--- config.mk ---
export PLATFORM = asap7
export DESIGN_NAME = systolic_skew_feeder
export DESIGN_NICKNAME = d
export VERILOG_FILES = /design/src/rtl/systolic_pkg.sv /design/src/rtl/skew_delay_line.sv /design/src/rtl/systolic_skew_feeder.sv
export SDC_FILE = /design/constraint.sdc
export NUM_CORES = 1
export LEC_CHECK = 0
export BUFFER_PORTS_ARGS = -buffer_cell BUFx2_ASAP7_75t_R
export CORE_UTILIZATION = 34
export CORNER = TC
export CTS_BUF_LIST = BUFx16f_ASAP7_75t_R
export DETAILED_ROUTE_END_ITERATION = 6
export SYNTH_ARGS = -nofsm -noshare
export SYNTH_HDL_FRONTEND = slang
export SYNTH_SLANG_ARGS = --single-unit
export TNS_END_PERCENT = 1
--- constraint.sdc ---
# times in ps, capacitances in fF
create_clock -name CLK -period 258 [get_ports CLK]
set_clock_uncertainty 5 [all_clocks]
set_input_delay 25.8 -clock CLK [delete_from_list [all_inputs] [get_ports CLK]]
set_output_delay 25.8 -clock CLK [all_outputs]
set_load 0.5 [all_outputs]
--- src/rtl/systolic_pkg.sv ---
// Shared dimensions and feeder state encoding for the systolic datapath
// (register file, skew feeder and PE array all import the same N/DW).
package systolic_pkg;
    localparam int N      = 8;
    localparam int DW     = 16;
    localparam int BEAT_W = 16;

    typedef enum logic [1:0] {
        IDLE,
        STREAM,
        DRAIN,
        DONE_S
    } feeder_state_t;
endpackage

--- src/rtl/skew_delay_line.sv ---
// Fixed-depth shift register carrying one lane's data with its valid bit.
// Shifts every cycle; no stall input because the array never backpressures.
module skew_delay_line #(
    parameter int DW    = 16,
    parameter int DEPTH = 1
) (
    input  logic          CLK,
    input  logic          RST,
    input  logic [DW-1:0] IN_DATA,
    input  logic          IN_VALID,
    output logic [DW-1:0] OUT_DATA,
    output logic          OUT_VALID
);
    logic [DW-1:0]    data_q [DEPTH];
    logic [DW-1:0]    data_d [DEPTH];
    logic [DEPTH-1:0] vld_q;
    logic [DEPTH-1:0] vld_d;

    always_comb begin
        data_d[0] = IN_DATA;
        vld_d[0]  = IN_VALID;
        for (int s = 1; s < DEPTH; s++) begin
            data_d[s] = data_q[s-1];
            vld_d[s]  = vld_q[s-1];
        end
    end

    // Data is cleared on reset too so a flushed lane shows zeros, not stale beats.
    always_ff @(posedge CLK) begin
        if (RST) begin
            for (int s = 0; s < DEPTH; s++) begin
                data_q[s] <= '0;
            end
            vld_q <= '0;
        end else begin
            data_q <= data_d;
            vld_q  <= vld_d;
        end
    end

    assign OUT_DATA  = data_q[DEPTH-1];
    assign OUT_VALID = vld_q[DEPTH-1];
endmodule

--- src/rtl/systolic_skew_feeder.sv ---
// Diagonal skew feeder: lane i delays its beat by i+1 registers so the PE array
// sees a wavefront; after the last beat it drains, pulses DONE and holds the beat count.
module systolic_skew_feeder
    import systolic_pkg::*;
#(
    parameter int N  = systolic_pkg::N,
    parameter int DW = systolic_pkg::DW
) (
    input  logic                            CLK,
    input  logic                            RST,
    input  logic                            IN_VALID,
    input  logic                            IN_LAST,
    output logic                            IN_READY,
    input  logic [DW-1:0]                   R_IN [0:N-1],
    input  logic [DW-1:0]                   C_IN [0:N-1],
    output logic [DW-1:0]                   A_OUT [0:N-1],
    output logic [DW-1:0]                   B_OUT [0:N-1],
    output logic [N-1:0]                    LANE_VALID,
    output logic                            BUSY,
    output logic                            DONE,
    output logic [systolic_pkg::BEAT_W-1:0] BEAT_COUNT
);
    // Drain counter only has to reach N-2.
    localparam int            CW         = (N > 2) ? $clog2(N - 1) : 1;
    localparam logic [CW-1:0] DRAIN_LAST = CW'(N - 2);

    feeder_state_t     state_q, state_d;
    logic [CW-1:0]     drain_cnt_q, drain_cnt_d;
    logic [BEAT_W-1:0] beat_cnt_q, beat_cnt_d;
    logic              accept;
    logic [DW-1:0]     a_entry [N];
    logic [DW-1:0]     b_entry [N];
    logic [N-1:0]      a_vld;
    logic [N-1:0]      b_vld;

    assign IN_READY   = (state_q == IDLE) || (state_q == STREAM);
    assign accept     = IN_VALID && IN_READY;
    assign BUSY       = (state_q != IDLE);
    assign DONE       = (state_q == DONE_S);
    assign BEAT_COUNT = beat_cnt_q;

    always_comb begin
        state_d     = state_q;
        drain_cnt_d = drain_cnt_q;
        beat_cnt_d  = beat_cnt_q;
        unique case (state_q)
            IDLE: begin
                if (accept) begin
                    beat_cnt_d  = BEAT_W'(1);
                    drain_cnt_d = '0;
                    state_d     = IN_LAST ? DRAIN : STREAM;
                end
            end
            STREAM: begin
                if (accept) begin
                    if (beat_cnt_q != '1) begin
                        beat_cnt_d = beat_cnt_q + 1'b1;
                    end
                    if (IN_LAST) begin
                        drain_cnt_d = '0;
                        state_d     = DRAIN;
                    end
                end
            end
            DRAIN: begin
                drain_cnt_d = drain_cnt_q + 1'b1;
                if (drain_cnt_q == DRAIN_LAST) begin
                    state_d = DONE_S;
                end
            end
            DONE_S:  state_d = IDLE;
            default: state_d = IDLE;
        endcase
    end

    always_ff @(posedge CLK) begin
        if (RST) begin
            state_q     <= IDLE;
            drain_cnt_q <= '0;
            beat_cnt_q  <= '0;
        end else begin
            state_q     <= state_d;
            drain_cnt_q <= drain_cnt_d;
            beat_cnt_q  <= beat_cnt_d;
        end
    end

    // Lane entry: an accepted beat enters, anything else enters as a zero bubble.
    always_comb begin
        for (int i = 0; i < N; i++) begin
            a_entry[i] = accept ? R_IN[i] : '0;
            b_entry[i] = accept ? C_IN[i] : '0;
        end
    end

    for (genvar i = 0; i < N; i++) begin : g_lane
        skew_delay_line #(
            .DW   (DW),
            .DEPTH(i + 1)
        ) u_row (
            .CLK      (CLK),
            .RST      (RST),
            .IN_DATA  (a_entry[i]),
            .IN_VALID (accept),
            .OUT_DATA (A_OUT[i]),
            .OUT_VALID(a_vld[i])
        );
        skew_delay_line #(
            .DW   (DW),
            .DEPTH(i + 1)
        ) u_col (
            .CLK      (CLK),
            .RST      (RST),
            .IN_DATA  (b_entry[i]),
            .IN_VALID (accept),
            .OUT_DATA (B_OUT[i]),
            .OUT_VALID(b_vld[i])
        );
    end

    // Row and column valid paths are identical; requiring both keeps each in use.
    assign LANE_VALID = a_vld & b_vld;
endmodule

==> flow_summary_export.csv, run 1 <==
group,metric,value,unit
power_and_ir_drop,power.share.switching,22.2,%
power_and_ir_drop,internal_power,7.68,mW
setup_path,worstReg2RegStart,"BEAT_COUNT[11]$_SDFFE_PP0P_",
clocking,cts_buffers,60,
power_and_ir_drop,p_comb_share,6.7,%
clocking,cts_tree,"built",
finish,seqCellArea,344,um2
placed_design,place_area,528,um2
global_route,grt_pass1_vias,24700,
finish,multi_input_area,112,um2
clocking,worstSkewPairLatency,90,ps
logic_synthesis,ys_seq_elements,1181,
floorplan,core_area,0.00141,mm2
placed_design,dp.final_hpwl,5720,um
run_status,outcome,"complete, but fails checks",
clocking,cts_max_level,2,
timing,tightest_slew,258,ps
run,cap_violations,0,
floorplan,initial_utilization,34.2,%
global_route,grt_max_degree,84,
finish,drive_above_1_share,40.0,%
route,drcViolationCount,0,
logic_synthesis,synthAdderAreaFrac,0,%
logic_synthesis,avgSynthCellArea,0.166,um2
setup_path,cp-startpoint,"BEAT_COUNT[11]$_SDFFE_PP0P_",
min_path,hold_path.class,"in -> reg",
run_status,violations,"setup timing",
floorplan,die-area,0.00157,mm2
power_and_ir_drop,power.share.clock,36.7,%
placed_design,place_ws,-20.7,ps
logic_synthesis,synthCells,2903,
power_and_ir_drop,p_sw,2.20,mW
floorplan,fp.dieH,39.7,um
route,wl_m3,4330,um
route,wl,8890,um
global_route,grt_overflow,0,
route,vias,27300,
finish,fillers,5614,
power_and_ir_drop,p_total,9.88,mW
timing,fin_tns_setup,-155,ps
floorplan,rows,139,
logic_synthesis,ys_seq_area_share,71.4,%
finish,nets,4712,
timing,fin_hold_ws,7.27,ps
timing,final_max_slew_viol_count,0,
global_route,grt_usage,6.24,%
finish,diodes,0,
logic_synthesis,ys_warn_count,1,
global_route,grt_pass1_wl,12700,um
setup_path,critPathCaptureType,"flop",
setup_path,critical_path_class,"reg -> reg",
timing,setup_viol,16,
min_path,min_path_cells,4,
route,drtIter0Drc,753,
logic_synthesis,synth.cell_area,482,um2
clocking,clock-root-buffer,"BUFx16f",
logic_synthesis,synth_comb_area_leader,"simple AND/OR/NAND/NOR gates",
route,drtPass1Iterations,4,
route,viasPerCell,5.62,
route,m2_length,3270,um
timing,hold_violations,0,
setup_path,cp.required,326,ps
timing,max_freq,3640,MHz
logic_synthesis,synth_xor_area_share,0.0333,%
floorplan,num_io_pins,543,
clocking,clk_pin_slew,17,ps
route,wl_per_cell,1.83,um
power_and_ir_drop,peakVddDrop,9.12,mV
power_and_ir_drop,power.density,15700,mW/mm2
floorplan,die_x,39.7,um
clocking,clock_sinks,1181,
min_path,hp-start,"RST",
logic_synthesis,syn_nets,3163,
setup_path,startpoint_type,"flop",
timing,slew_headroom,19.4,%
power_and_ir_drop,leakage,543,nW
logic_synthesis,synth_compound_area_share,1.03,%
setup_path,ff2ff_path_depth,5,
logic_synthesis,synth-simple-area-share,22.2,%
setup_path,crit_fanout,5,
timing,rsz0062_at_grt,"yes",
placed_design,portBuffers,542,
timing,min_period,274,ps
finish,area_growth,30.6,%
timing,setup_ws,-16.5,ps
route,wl_m4,762,um
power_and_ir_drop,power.share.sequential,56.7,%
route,ant_nets,0,
setup_path,critPathArrivalTime,343,ps
logic_synthesis,yosysUniqueCellTypes,33,
clocking,cts_max_path_buffers,3,
placed_design,gp_congestion,0.577,
timing,fin_crit_sh,106,%
finish,stdcell_area,630,um2
==> what timing repair did <==
| action | 4_1_cts | 5_1_grt |
|---|---|---|
| gates cloned | 1 | 0 |
| setup buffers | 4 | 0 |
| hold buffers | 765 | 266 |
| pin swaps | 11 | 2 |
| hold endpoints to repair | 307 | 305 |
| endpoints found under the setup margin | 17 | 90 |
| gates resized for setup | 7 | 11 |
==> final cells by class <==
type | count | share of cell area [%]
Clock inverter | 46 | 0.736
Tap cell | 348 | 1.61
Inverter | 287 | 2.01
Timing Repair Buffer | 1663 | 19.9
Clock buffer | 64 | 3.26
Multi-Input combinational cell | 1259 | 17.8
Sequential cell | 1181 | 54.7
==> metrics by stage <==
step	util, %	instances
after floorplan	-	2903
after global placement	37.5	3702
after detailed placement	37.5	3702
after CTS	43.2	4582
after global routing	44.6	4848
final	44.6	4848
==> critical path: stages, from the launching register on <==
cell,delay (ps)
DFFHQNx1,54
OR4x2,52
OR4x2,54
OR2x4,37
OA33x2,44
NAND2x2,14
==> power by group through the flow <==
stage	combinational (mW)	sequential [mW]	clock, mW
6_report	0.659	5.60	3.62
5_1_grt	0.689	5.59	3.83
4_1_cts	0.580	5.61	3.68
3_5_place_dp	0.397	5.79	0
3_3_place_gp	0.395	5.79	0
2_1_floorplan	0.272	5.78	0
==> Yosys cell counts <==
cell / n / area share [%]
XNOR2x2: 1 / 0.033
OA211x2: 5 / 0.12
BUFx6f: 3 / 0.091
AND5x1: 2 / 0.048
BUFx3: 2 / 0.036
AND2x2: 4 / 0.073
AOI21x1: 6 / 0.15
NOR2x1: 909 / 16
AO22x1: 1 / 0.027
OR2x2: 3 / 0.054
OR5x1: 2 / 0.048
AO21x2: 2 / 0.042
NAND2x2: 2 / 0.060
AO21x1: 7 / 0.13
BUFx2: 171 / 2.6
AOI22x1: 2 / 0.060
OA33x2: 1 / 0.030
AO22x2: 1 / 0.030
OAI21x1: 7 / 0.17
NAND2x1: 8 / 0.15
DFFHQNx1: 1181 / 71
AND4x1: 3 / 0.064
OR4x1: 4 / 0.085
INVx1: 287 / 2.6
OR4x2: 2 / 0.048
OR3x1: 10 / 0.18
NOR3x1: 3 / 0.10
OR5x2: 1 / 0.027
OA21x2: 10 / 0.21
AO32x1: 1 / 0.024
OR2x4: 1 / 0.024
AND3x1: 260 / 4.7
AOI211x1: 1 / 0.036
==> cell families after synthesis <==
family	count (synthesis)
and+or+nand+nor	1214
AOI/OAI and AO/OA	44
buffers and inverters	463
DFF	1181
xor gates and xnor gates	1
==> metal layers <==
| metal | GRT usage [%] | share of wire, % |
|---|---|---|
| M4 | 2.44 | 8.6 |
| M2 | 13.2 | 37 |
| M3 | 12.7 | 49 |
| M6 | 0 | 0 |
| M5 | 2.33 | 6.0 |
| M7 | 0 | 0 |
==> placed cells by master, fill, tap and decap left out, types with 2 or more instances in the layout <==
cell	synthesis	routed
DFFHQNx1	1181	1181
CKINVDCx10	0	2
AO22x2	1	2
AOI21x1	6	6
BUFx6f	3	27
NAND2x2	2	2
BUFx2	171	1572
BUFx16f	0	64
OR5x1	2	2
OR2x2	3	3
AND3x1	260	260
AND2x2	4	3
BUFx3	2	57
OR4x1	4	4
INVx4	0	2
NOR2x1	909	909
NOR3x1	3	3
INVx6	0	3
CKINVDCx5p33	0	2
OA211x2	5	5
INVx3	0	9
BUFx10	0	5
OA21x2	10	10
AO21x1	7	7
AND5x1	2	2
AO21x2	2	2
NAND2x1	8	8
AND4x1	3	3
AOI22x1	2	2
INVx1	287	296
OAI21x1	7	7
INVx2	0	16
OR3x1	10	10
OR4x2	2	2
==> registers in the layout (all words and copies together), names as in the netlist <==
name,flops
BEAT_COUNT,16
drain_cnt_q,3
g_lane.u_col.OUT_DATA,128
g_lane.u_col.data_d,448
g_lane.u_col.vld_q,8
g_lane.u_row.OUT_DATA,128
g_lane.u_row.data_d,448
state_q,2
==> path summary, 6_finish.rpt <==
check                                          end  slack (ps)
min          g_lane[7].u_row.data_d[80]$_SDFF_PP0_           7
max                    BEAT_COUNT[15]$_SDFFE_PP0P_         -16
max reg2reg            BEAT_COUNT[15]$_SDFFE_PP0P_         -16
min reg2reg  g_lane[6].u_row.data_d[71]$_SDFF_PP0_          35
Note: power is estimated with default switching activity, not from simulation.
==> run 2, diff against run 1 <==
--- a/config.mk
+++ b/config.mk
@@ -6,10 +6,11 @@
 export NUM_CORES = 1
 export LEC_CHECK = 0
 export BUFFER_PORTS_ARGS = -buffer_cell BUFx2_ASAP7_75t_R
-export CORE_UTILIZATION = 34
+export CORE_UTILIZATION = 51
 export CORNER = TC
 export CTS_BUF_LIST = BUFx16f_ASAP7_75t_R
 export DETAILED_ROUTE_END_ITERATION = 6
+export PLACE_DENSITY = 0.77
 export SYNTH_ARGS = -nofsm -noshare
 export SYNTH_HDL_FRONTEND = slang
 export SYNTH_SLANG_ARGS = --single-unit
==> flow_summary_export.csv, run 2 (synthesized netlist as in run 1, its figures left out) <==
group,metric,value,unit
run_status,outcome,"complete, but fails checks",
run_status,violations,"setup timing",
route,wl_m3,5030,um
finish,drive_above_1_share,39.6,%
timing,max_freq,3630,MHz
min_path,hold_path.class,"in -> reg",
route,drtPass1Iterations,6,
clocking,clock-root-buffer,"BUFx16f",
power_and_ir_drop,p_total,9.78,mW
clocking,clock_sinks,1181,
timing,setup_ws,-17.2,ps
floorplan,die_x,32.7,um
floorplan,rows,113,
finish,area_growth,29.5,%
clocking,worstSkewPairLatency,88,ps
floorplan,die-area,0.00107,mm2
floorplan,num_io_pins,543,
run,cap_violations,0,
global_route,grt_usage,9.38,%
floorplan,fp.dieH,32.7,um
power_and_ir_drop,power.density,15700,mW/mm2
timing,fin_crit_sh,107,%
route,wl_per_cell,2.04,um
clocking,cts_max_path_buffers,3,
setup_path,cp.required,326,ps
finish,fillers,3240,
setup_path,crit_slowest_cell,"OR4x2",
floorplan,core_area,936,um2
finish,layout_common_cells,"BUFx2, DFFHQNx1, NOR2x1",
timing,fin_tns_setup,-176,ps
placed_design,dp.final_hpwl,5110,um
timing,setup_viol,15,
clocking,cts_tree,"built",
global_route,grt_pass1_wl,13100,um
finish,diodes,0,
clocking,cts_buffers,56,
setup_path,slowest_delay,56,ps
floorplan,initial_utilization,51.5,%
timing,rsz0062_at_grt,"yes",
timing,final_max_slew_viol_count,0,
route,viasPerCell,6.03,
global_route,grt_pass1_vias,26100,
timing,tightest_slew,193,ps
setup_path,critPathArrivalTime,344,ps
route,drtIter0Drc,863,
route,wl,9670,um
setup_path,critical_path_class,"reg -> reg",
finish,layout_commonest_cell,"BUFx2",
placed_design,portBuffers,542,
placed_design,gp_congestion,0.593,
setup_path,crit_family,"simple AND/OR/NAND/NOR gates",
route,m2_length,3050,um
route,wl_m4,933,um
setup_path,critical_path_buf_inv_count,1,
timing,slew_headroom,39.7,%
global_route,grt_max_degree,73,
setup_path,critPathCaptureType,"flop",
finish,nets,4676,
clocking,clk_pin_slew,20,ps
route,drcViolationCount,0,
clocking,cts_max_level,2,
power_and_ir_drop,leakage,541,nW
placed_design,place_ws,-24.6,ps
setup_path,startpoint_type,"flop",
timing,hold_violations,0,
route,ant_nets,0,
power_and_ir_drop,peakVddDrop,9.27,mV
setup_path,worstPathCellList,"OR4x1, OR4x2, OAI21x1, BUFx3, AO22x2, AO21x2",
finish,post-route-util,66.7,%
timing,min_period,275,ps
route,vias,28600,
timing,fin_hold_ws,3.44,ps
setup_path,crit_fanout,5,
global_route,grt_overflow,0,
run 2: cell types whose count changed in the layout (fill, tap and decap cells not counted), sizes merged:
cell,delta
CKINVDC,-4
BUF,-35
INV,-2
run 2: final cells by class:
| cell class | count | area [um2] | share of cell area (%) |
|---|---|---|---|
| Multi-Input combinational cell | 1259 | 112 | 18.0 |
| Clock inverter | 40 | 3.47 | 0.556 |
| Sequential cell | 1181 | 344 | 55.2 |
| Clock buffer | 61 | 19.6 | 3.13 |
| Inverter | 287 | 12.7 | 2.03 |
| Timing Repair Buffer | 1631 | 124 | 19.8 |
| Tap cell | 283 | 8.25 | 1.32 |
run 2: final timing paths:
kind                                               from  cells after the start                                     to  slack, ps
setup / recovery             BEAT_COUNT[5]$_SDFFE_PP0P_                      6             BEAT_COUNT[8]$_SDFFE_PP0P_        -17
setup reg to reg             BEAT_COUNT[5]$_SDFFE_PP0P_                      6             BEAT_COUNT[8]$_SDFFE_PP0P_        -17
hold / removal                                  IN_LAST                      5            drain_cnt_q[2]$_SDFFE_PP0P_          3
hold reg to reg   g_lane[6].u_col.data_d[41]$_SDFF_PP0_                      1  g_lane[6].u_col.data_d[25]$_SDFF_PP0_         32
run 2: report_power, final:
| group | switching [mW] | total (mW) | internal (mW) |
|---|---|---|---|
| sequential | 0.0498 | 5.59 | 5.54 |
| clock | 1.84 | 3.52 | 1.69 |
| combinational | 0.314 | 0.666 | 0.352 |
run 2: metrics by stage:
stage          cells  instance area (um2)
6_report        4742                  624
5_1_grt         4742                  624
4_1_cts         4474                  604
3_5_place_dp    3624                  527
3_3_place_gp    3624                  527
2_1_floorplan   2903                  482
run 2: routing by layer:
layer / global-route usage, % / vias to the layer above / part of all wire [%]
M7: 0 / - / 0.041
M6: 0 / 2 / 0
M5: 3.85 / 2 / 6.7
M4: 2.82 / 529 / 9.7
M3: 20.1 / 1755 / 52
M2: 19.0 / 14600 / 32
M1: - / 11700 / -
run 2: what timing repair did:
item | CTS | global route
endpoints found under the hold margin | 283 | 266
setup endpoints to repair | 15 | 81
setup buffers | 2 | 3
pin swaps | 15 | 6
resized for setup | 0 | 15
hold buffers | 747 | 265
run 2: worst reg2reg max path, stage by stage (launching register included):
cell      delay (ps)
DFFHQNx1          55
OR4x1             46
OR4x2             56
OAI21x1           29
BUFx3             27
AO22x2            22
AO21x2            20
